## src/rtl/arb_mux_n.sv

```systemverilog
// Registered N:1 selector with per-input valid/ready, one output stage and
// external-select or round-robin arbitration. Optional counters: ARB_MUX_STATS_EN.
module arb_mux_n #(
  parameter int unsigned WIDTH  = 64,
  parameter int unsigned NUM_IN = 4,
  parameter int unsigned SEL_W  = 2
) (
  input  logic                    clk,
  input  logic                    rst_n,
  input  logic [NUM_IN*WIDTH-1:0] in_data,
  input  logic [NUM_IN-1:0]       in_valid,
  output logic [NUM_IN-1:0]       in_ready,
  input  logic                    mode,
  input  logic [SEL_W-1:0]        sel_ext,
  input  logic                    flush,
  output logic [WIDTH-1:0]        out_data,
  output logic [SEL_W-1:0]        out_src,
  output logic                    out_valid,
  input  logic                    out_ready
`ifdef ARB_MUX_STATS_EN
  ,
  input  logic [SEL_W-1:0]        stat_idx,
  input  logic                    stat_clr,
  output logic [31:0]             stat_cnt
`endif
);

  if (SEL_W != $clog2(NUM_IN) || NUM_IN < 2 || NUM_IN > 16 ||
      (NUM_IN & (NUM_IN - 1)) != 0) begin : g_bad_params
    $error("arb_mux_n: NUM_IN must be a power of two in 2..16 and SEL_W = log2(NUM_IN)");
  end

  logic [WIDTH-1:0] ch [NUM_IN];
  logic [SEL_W-1:0] ptr;
  logic [SEL_W-1:0] gnt;
  logic [SEL_W-1:0] rr_idx;
  logic             gnt_v;
  logic             load_ok;
  logic             xfer;

  for (genvar i = 0; i < NUM_IN; i++) begin : g_unpack
    assign ch[i] = in_data[i*WIDTH +: WIDTH];
  end

  assign load_ok = !flush && (!out_valid || out_ready);
  assign xfer    = load_ok && gnt_v;

  // Round-robin scans ptr+1 .. ptr+NUM_IN; descending loop lets the nearest requester win.
  always_comb begin
    gnt    = '0;
    gnt_v  = 1'b0;
    rr_idx = '0;
    if (mode) begin
      for (int k = NUM_IN; k >= 1; k--) begin
        rr_idx = ptr + SEL_W'(k);
        if (in_valid[rr_idx]) begin
          gnt   = rr_idx;
          gnt_v = 1'b1;
        end
      end
    end else begin
      gnt   = sel_ext;
      gnt_v = in_valid[sel_ext];
    end
  end

  // rst_n gating keeps every in_ready low while reset is held.
  always_comb begin
    in_ready = '0;
    if (rst_n && xfer) begin
      in_ready[gnt] = 1'b1;
    end
  end

  always_ff @(posedge clk or negedge rst_n) begin
    if (!rst_n) begin
      out_valid <= 1'b0;
      out_data  <= '0;
      out_src   <= '0;
      ptr       <= SEL_W'(NUM_IN - 1);
    end else if (flush) begin
      out_valid <= 1'b0;
    end else if (xfer) begin
      out_valid <= 1'b1;
      out_data  <= ch[gnt];
      out_src   <= gnt;
      if (mode) begin
        ptr <= gnt;
      end
    end else if (out_ready) begin
      out_valid <= 1'b0;
    end
  end

`ifdef ARB_MUX_STATS_EN
  logic [31:0] cnt [NUM_IN];

  // Per-channel saturating grant counters; clear beats a same-cycle increment.
  always_ff @(posedge clk or negedge rst_n) begin
    if (!rst_n) begin
      for (int i = 0; i < NUM_IN; i++) begin
        cnt[i] <= '0;
      end
      stat_cnt <= '0;
    end else begin
      if (stat_clr) begin
        for (int i = 0; i < NUM_IN; i++) begin
          cnt[i] <= '0;
        end
      end else if (xfer && cnt[gnt] != 32'hFFFF_FFFF) begin
        cnt[gnt] <= cnt[gnt] + 32'd1;
      end
      stat_cnt <= cnt[stat_idx];
    end
  end
`endif

endmodule
```

## config.mk

```make
export PLATFORM = ihp-sg13g2
export DESIGN_NAME = arb_mux_n
export DESIGN_NICKNAME = d
export VERILOG_FILES = /design/src/rtl/arb_mux_n.sv
export SDC_FILE = /design/constraint.sdc
export NUM_CORES = 1
export LEC_CHECK = 0
export ABC_CLOCK_PERIOD_IN_PS = 1800
export BUFFER_PORTS_ARGS = -buffer_cell sg13g2_buf_4
export CORE_MARGIN = 24
export CORE_UTILIZATION = 40
export CTS_CLUSTER_DIAMETER = 60
export CTS_CLUSTER_SIZE = 8
export DETAILED_ROUTE_END_ITERATION = 10
export PLACE_DENSITY = 0.73
export SLEW_MARGIN = 20
export SYNTH_ARGS = -nofsm -noshare
export SYNTH_HDL_FRONTEND = slang
export SYNTH_SLANG_ARGS = --single-unit
```

## constraint.sdc

```tcl
create_clock -name clk -period 1.8 [get_ports clk]
set_input_delay 0.18 -clock clk [delete_from_list [all_inputs] [get_ports clk]]
set_output_delay 0.18 -clock clk [all_outputs]
set_load 0.02 [all_outputs]
```

==> tab_implementation.tex, run 1 <==
\begin{tabular}{lr}
\hline
Metric & Value \\
\hline
\multicolumn{2}{l}{\textbf{Cells and area}} \\
Inserted Diodes & 0 \\
Fill cell count & 857 \\
Most common cell after layout, fill and taps aside & buf\_4 \\
Area growth syn-to-layout & 66.6\% \\
Final standard cell area without fillers & 0.0137 mm2 \\
Total area of multi-input combinational cells & around 0.0041 mm2 \\
Sequential cell area in the final layout & about 0.0034 mm2 \\
Commonest non-fill, non-tap cells in the layout & buf\_4, dfrbpq\_1, mux4\_1, mux2\_1, buf\_1 \\
Fraction of final layout cells sized beyond drive strength 1 & 0.572 \\
Final nets & approximately 920 \\
\multicolumn{2}{l}{\textbf{Place}} \\
Detailed placer's ending HPWL & 23.8 mm \\
Gp weighted congestion & 0.646 \\
Number of port buffers & between 300 and 400 \\
Post-Place Cell Area & 0.0129 mm2 \\
\multicolumn{2}{l}{\textbf{Timing}} \\
Sum of negative setup slack & 0 ns \\
Tcrit/Tclk final & 0.919 \\
Final setup violating endpoints & 0 \\
Setup repair after global routing missed its margin & false \\
Pins over their slew limit & 0 \\
Highest achievable clock rate & 0.605 GHz \\
Number of max-fanout violations in the final report & 1 \\
Final critical-path required period & 1.65 ns \\
Slew HR & 0.904 \\
Transition time at the pin with the least slew margin & 0.240 ns \\
Max Clock Skew & 0.00951 ns \\
Final hold viol count & 0 \\
\multicolumn{2}{l}{\textbf{Synthesis}} \\
Synthesized-area fraction occupied by ao, oa, aoi and oai cells & 0.0201 \\
Total of warnings raised by yosys & 1 \\
Largest family of logic cells by synthesized area & multiplexers \\
Basic-gate share of the synthesized area counting and, or, nand and nor cells & 0.0378 \\
Cell types occupying the most area after synthesis & dfrbpq\_1, mux4\_1, mux2\_1 \\
Post-synthesis instance total & 279 \\
Portion of the post-synthesis area used by sequential elements & 0.412 \\
Library cells used by synthesis & 29 \\
Proportion of netlist area held by the largest area contributor & 0.412 \\
Dominant cell type by area after synthesis & dfrbpq\_1 \\
Netlist area before placement & roughly 0.0082 mm2 \\
XOR/XNOR Fraction of Synth Area & 0 \\
Synthesized Nets & roughly 550 \\
Number of flip-flops and latches in the synthesized netlist & 69 \\
Average size of a mapped cell & 29.4 um2 \\
Share of synthesized area spent on multiplexers & 0.445 \\
\multicolumn{2}{l}{\textbf{Global route}} \\
Via count of the first global-routing pass & 4410 \\
Sum of overflow across all layers after global routing & 0 \\
Antenna violations before repair & 0 \\
Largest net degree at the start of global routing & 17 \\
Wire length of the first global-routing pass & 37.8 mm \\
Gr usage total & 0.0970 \\
\multicolumn{2}{l}{\textbf{CTS}} \\
Number of hold buffers added after CTS & 0 \\
CTS clk-pin slew, worst paths & 0.03 ns \\
TritonCTS clock tree & built \\
Clock sink total & 69 \\
H-tree depth & 4 \\
Resized cells post-CTS & 0 \\
Number of clock buffers inserted by TritonCTS & 17 \\
Max clock buf depth & 2 \\
Setup repair bufs after CTS & 0 \\
CTS root buf & buf\_8 \\
Worst-skew pair later-pin latency & 0.29 ns \\
\multicolumn{2}{l}{\textbf{Worst setup path}} \\
Capturing element type of the critical path & output pin \\
R2R Setup Slk & 0.23 ns \\
CP startpoint kind & flop \\
Required time of the critical path & 1.62 ns \\
Peak fanout along the critical path & 7 \\
WS Path Type & flop to output pin \\
Data arrival at the endpoint of the critical path & 1.47 ns \\
\multicolumn{2}{l}{\textbf{Power}} \\
Pwr dens & approximately 560 mW/mm2 \\
LEAKAGE & roughly 560 nW \\
Worst supply voltage drop on vdd & 22700 uV \\
\multicolumn{2}{l}{\textbf{Routing}} \\
Drt via density & roughly 5.7 \\
First DRT Iteration DRCs & 173 \\
Count of vias placed by the detailed router & 3771 \\
Iteration count of the initial detailed-routing pass & 4 \\
Final antenna-violating net count & 0 \\
DRC Markers & 0 \\
Average routed wire per standard cell & between 40 and 50 um \\
Total length of routed wires & 26.9 mm \\
\multicolumn{2}{l}{\textbf{Status}} \\
Failing checks & max-fanout violations \\
Outcome & complete, but fails checks \\
\multicolumn{2}{l}{\textbf{Die}} \\
Tap cell instance count & 0 \\
I/O pin count & between 300 and 400 \\
Number of rows in the core area & 37 \\
Chip Height & 191 um \\
Die Wd & around 190 um \\
Area inside the core boundary & between 0.02 and 0.025 mm2 \\
Initial core utilization & 0.410 \\
Die area & 0.0366 mm2 \\
\multicolumn{2}{l}{\textbf{Job}} \\
Max-cap check violation count & 0 \\
\multicolumn{2}{l}{\textbf{Hold path}} \\
Hold Crit Class & input pin to flop \\
\hline
\end{tabular}
## stage by stage
stage	setup slack [ns]	total power, mW	util	instances	hold WS [ns]
after global placement	0.273	5.81	0.643	636	0.280
after detailed placement	0.248	5.85	0.643	636	0.287
after CTS	0.152	7.78	0.683	664	0.0460
final	0.146	7.71	0.683	664	0.0506
after floorplan	0.409	4.63	-	279	0.261
after global routing	0.0376	8.02	0.683	664	0.0502
## routing by layer
layer,vias up,wire (um),track usage,share of wire
Metal2,1722,14100,0.234,0.52
Metal3,45,12600,0.161,0.47
Metal1,2004,-,-,-
Metal4,0,226,0.000979,0.0084
Metal5,-,0,0,0
## worst max-delay path, cell delays in order, from the launching register on
cell	delay, ns
dfrbpq_1	0.25
nand2_2	0.08
a21o_1	0.14
a221oi_1	0.14
a21oi_1	0.11
buf_2	0.14
nor4_1	0.17
buf_4	0.15
## synth_stat cells, drive strengths merged
| master | number |
|---|---|
| and2 | 2 |
| mux2 | 65 |
| a22oi | 1 |
| nor3 | 1 |
| and4 | 2 |
| nand4 | 1 |
| nand2 | 5 |
| nor4 | 3 |
| nor2 | 2 |
| inv | 4 |
| buf | 28 |
| a21o | 2 |
| a221oi | 1 |
| nand2b | 7 |
| o21ai | 6 |
| a21oi | 6 |
| nand3 | 3 |
| nor2b | 2 |
| or2 | 3 |
| nand3b | 1 |
| dfrbpq | 69 |
| mux4 | 65 |
## report_power, final
group / internal [mW] / switching [mW]
registers: 2.84 / 0.230
logic: 1.67 / 1.06
clock network: 1.35 / 0.554
## logic make-up after synthesis
family / Yosys count
mux: 130
flops: 69
compound gates: 16
buf+inv: 32
simple gates: 32
## path summary, 6_finish.rpt
check | from | to | depth (start not counted)
worst min-delay path | flush | out_valid | 2
min in group asynchronous | rst_n | out_data[0] | 2
worst max-delay path | ptr[1] | in_ready[2] | 7
max in group asynchronous | rst_n | out_data[29] | 4
worst min register to register | out_src[1] | out_src[1] | 2
worst max register to register | ptr[1] | out_data[61] | 9
## registers in the layout, indices dropped and copies added, names as in the netlist
register   count
out_data      64
out_src        2
out_valid      1
ptr            2
## cell type report
type / count / area share
clock buffers: 17 / 0.0548
clock inverters: 11 / 0.00438
inverters: 4 / 0.00173
multi-input cells: 178 / 0.302
flip-flops and latches: 69 / 0.247
repair buffers: 385 / 0.390
Power figures use the tool's default switching activity.
==> inputs of run 2 (changes only) <==
Settings changed: ABC_CLOCK_PERIOD_IN_PS 1800 to 2100, CORE_UTILIZATION 40 to 43, PLACE_DENSITY 0.73 to 0.78.
Clock period 1.8 ns to 2.1 ns, I/O delays scaled along.
==> tab_implementation.tex, run 2 (same netlist as run 1, synthesis figures left out) <==
\begin{tabular}{lr}
\hline
Metric & Value \\
\hline
\multicolumn{2}{l}{\textbf{Routing}} \\
DRC Markers & 0 (unchanged) \\
Iteration count of the initial detailed-routing pass & 4 (unchanged) \\
Total length of routed wires & 27.7 mm (was 26.9 mm) \\
Final antenna-violating net count & 0 (unchanged) \\
Drt via density & 5.74 (was 5.68) \\
Post-route Metal2 wirelength & 13.4 mm (was 14.1 mm) \\
First DRT Iteration DRCs & 217 (was 173) \\
Average routed wire per standard cell & 41.9 um (was 40.6 um) \\
WL Metal4 & 371 um (was 226 um) \\
Metal3 Routed Length & 14.0 mm (was 12.6 mm) \\
Count of vias placed by the detailed router & 3800 (was 3771) \\
\multicolumn{2}{l}{\textbf{Status}} \\
Failing checks & max-fanout violations (unchanged) \\
Outcome & complete, but fails checks (unchanged) \\
\multicolumn{2}{l}{\textbf{Timing}} \\
Number of max-fanout violations in the final report & 1 (unchanged) \\
Final setup violating endpoints & 0 (unchanged) \\
Max Clock Skew & 0.00723 ns (was 0.00951 ns) \\
Final critical-path required period & 1.89 ns \\
Transition time at the pin with the least slew margin & 0.384 ns (was 0.240 ns) \\
Pins over their slew limit & 0 (unchanged) \\
Slew HR & 0.847 (was 0.904) \\
Sum of negative setup slack & 0 ns (unchanged) \\
Highest achievable clock rate & 0.529 GHz \\
Final hold viol count & 0 (unchanged) \\
Setup repair after global routing missed its margin & false (unchanged) \\
Tcrit/Tclk final & 0.900 \\
\multicolumn{2}{l}{\textbf{Worst setup path}} \\
WS Path Type & flop to output pin (unchanged) \\
CP startpoint kind & flop (unchanged) \\
Data arrival at the endpoint of the critical path & 1.68 ns (was 1.47 ns) \\
Required time of the critical path & 1.89 ns (was 1.62 ns) \\
Capturing element type of the critical path & output pin (unchanged) \\
Peak fanout along the critical path & 8 (was 7) \\
\multicolumn{2}{l}{\textbf{CTS}} \\
Worst-skew pair later-pin latency & 0.33 ns (was 0.29 ns) \\
CTS clk-pin slew, worst paths & 0.04 ns (was 0.03 ns) \\
Number of clock buffers inserted by TritonCTS & 17 (unchanged) \\
CTS root buf & buf\_4 (was buf\_8) \\
H-tree depth & 4 (unchanged) \\
Max clock buf depth & 2 (unchanged) \\
Setup repair bufs after CTS & 0 (unchanged) \\
Resized cells post-CTS & 0 (unchanged) \\
Number of hold buffers added after CTS & 0 (unchanged) \\
TritonCTS clock tree & built (unchanged) \\
Clock sink total & 69 (unchanged) \\
\multicolumn{2}{l}{\textbf{Cells and area}} \\
Inserted Diodes & 0 (unchanged) \\
Fill cell count & 733 (was 857) \\
Final nets & 920 (was 922) \\
Sequential cell area in the final layout & 0.00338 mm2 (unchanged) \\
Total area of multi-input combinational cells & 0.00413 mm2 (unchanged) \\
Fraction of final layout cells sized beyond drive strength 1 & 0.557 (was 0.572) \\
Regs by FF count & out\_data: 64 flops, out\_src: 2 flops, ptr: 2 flops (unchanged) \\
Commonest non-fill, non-tap cells in the layout & buf\_4, dfrbpq\_1, mux4\_1, mux2\_1, buf\_1 (unchanged) \\
Register with the highest flop count & out\_data (unchanged) \\
Core occupancy in the finished layout & 0.728 (was 0.683) \\
Most common cell after layout, fill and taps aside & buf\_4 (unchanged) \\
Area growth syn-to-layout & 61.6\% (was 66.6\%) \\
Number of flip-flops in the largest register & 64 (unchanged) \\
\multicolumn{2}{l}{\textbf{Die}} \\
Number of rows in the core area & 35 (was 37) \\
Chip Height & 186 um (was 191 um) \\
I/O pin count & 338 (unchanged) \\
Die area & 0.0347 mm2 (was 0.0366 mm2) \\
Initial core utilization & 0.450 (was 0.410) \\
Area inside the core boundary & 0.0182 mm2 (was 0.0200 mm2) \\
Tap cell instance count & 0 (unchanged) \\
Die Wd & 186 um (was 191 um) \\
\multicolumn{2}{l}{\textbf{Job}} \\
Max-cap check violation count & 0 (unchanged) \\
\multicolumn{2}{l}{\textbf{Power}} \\
Part of the power in combinational logic & 0.393 (was 0.355) \\
LEAKAGE & 459 nW (was 557 nW) \\
Internal portion of total power & 4.45 mW (was 5.86 mW) \\
P\_sw & 1.49 mW (was 1.84 mW) \\
Pwr Total & 5.94 mW (was 7.71 mW) \\
Share of total power in sequential cells & 0.442 (was 0.399) \\
Pwr dens & 448 mW/mm2 (was 564 mW/mm2) \\
Sw frac & 0.252 (was 0.239) \\
Power share of the clock group & 0.165 (was 0.247) \\
Worst supply voltage drop on vdd & 6020 uV (was 22700 uV) \\
\multicolumn{2}{l}{\textbf{Global route}} \\
Sum of overflow across all layers after global routing & 0 (unchanged) \\
Via count of the first global-routing pass & 4376 (was 4410) \\
Largest net degree at the start of global routing & 17 (unchanged) \\
Gr usage total & 0.104 (was 0.0970) \\
Antenna violations before repair & 0 (unchanged) \\
Wire length of the first global-routing pass & 37.8 mm (about the same) \\
\multicolumn{2}{l}{\textbf{Place}} \\
Detailed placer's ending HPWL & 24.6 mm (was 23.8 mm) \\
Gp weighted congestion & 0.631 (was 0.646) \\
Number of port buffers & 337 (unchanged) \\
\multicolumn{2}{l}{\textbf{Hold path}} \\
Hold Crit Class & input pin to flop (unchanged) \\
\hline
\end{tabular}
[run 2: changes by cell type in the layout (fill, tap and decap cells not counted)]
cell	previous run	this run
buf_1	27	36
buf_16	16	0
buf_2	17	6
buf_4	338	341
buf_8	4	17
[run 2: final timing paths]
kind | depth (start not counted) | slack [ns] | from | end
worst max-delay path | 8 | 0.21 | ptr[0] | in_ready[3]
worst min-delay path | 2 | 0.04 | flush | out_valid
worst max register to register | 9 | 0.33 | ptr[0] | out_data[21]
worst min register to register | 2 | 0.30 | out_src[1] | out_src[1]
max in group asynchronous | 4 | 1.37 | rst_n | out_data[30]
min in group asynchronous | 1 | 0.08 | rst_n | out_src[1]
[run 2: through the flow]
step / cells / hold WS, ns / worst slack [ns] / instance area [um2]
finish: 662 / 0.0379 / 0.211 / 13300
global route: 662 / 0.0135 / 0.0943 / 13300
detailed placement: 634 / 0.300 / 0.388 / 12800
CTS: 662 / 0.0216 / 0.208 / 13300
global placement: 634 / 0.297 / 0.437 / 12800
floorplan: 279 / 0.291 / 0.649 / 8210
[run 2: power groups by stage]
stage	Clock [mW]	Sequential, mW	Combinational (mW)
after floorplan	0	2.86	1.10
after global placement	0	2.63	2.31
after detailed placement	0	2.64	2.35
after CTS	0.997	2.63	2.35
after global routing	1.06	2.67	2.46
final	0.979	2.63	2.34
[run 2: layout make-up]
class	instances	share of cell area
clock buffer	17	0.0296
clock inverter	11	0.00451
inverter	4	0.00178
multi-input combinational	178	0.312
sequential	69	0.255
timing repair buffer	383	0.398
[run 2: critical path, cell delays in order, from the launching register on]
cell	delay, ns
dfrbpq_1	0.20
buf_1	0.13
or2_1	0.15
nor2b_1	0.06
a221oi_1	0.09
a21oi_1	0.21
buf_2	0.19
and4_1	0.20
buf_4	0.12
[run 2: layer usage]
metal   GRT usage  part of all wire  vias to the layer above
Metal1          -                 -                     2002
Metal3      0.184              0.50                       61
Metal2      0.233              0.48                     1737
Metal5          0                 0                        -
Metal4    0.00248             0.013                        0
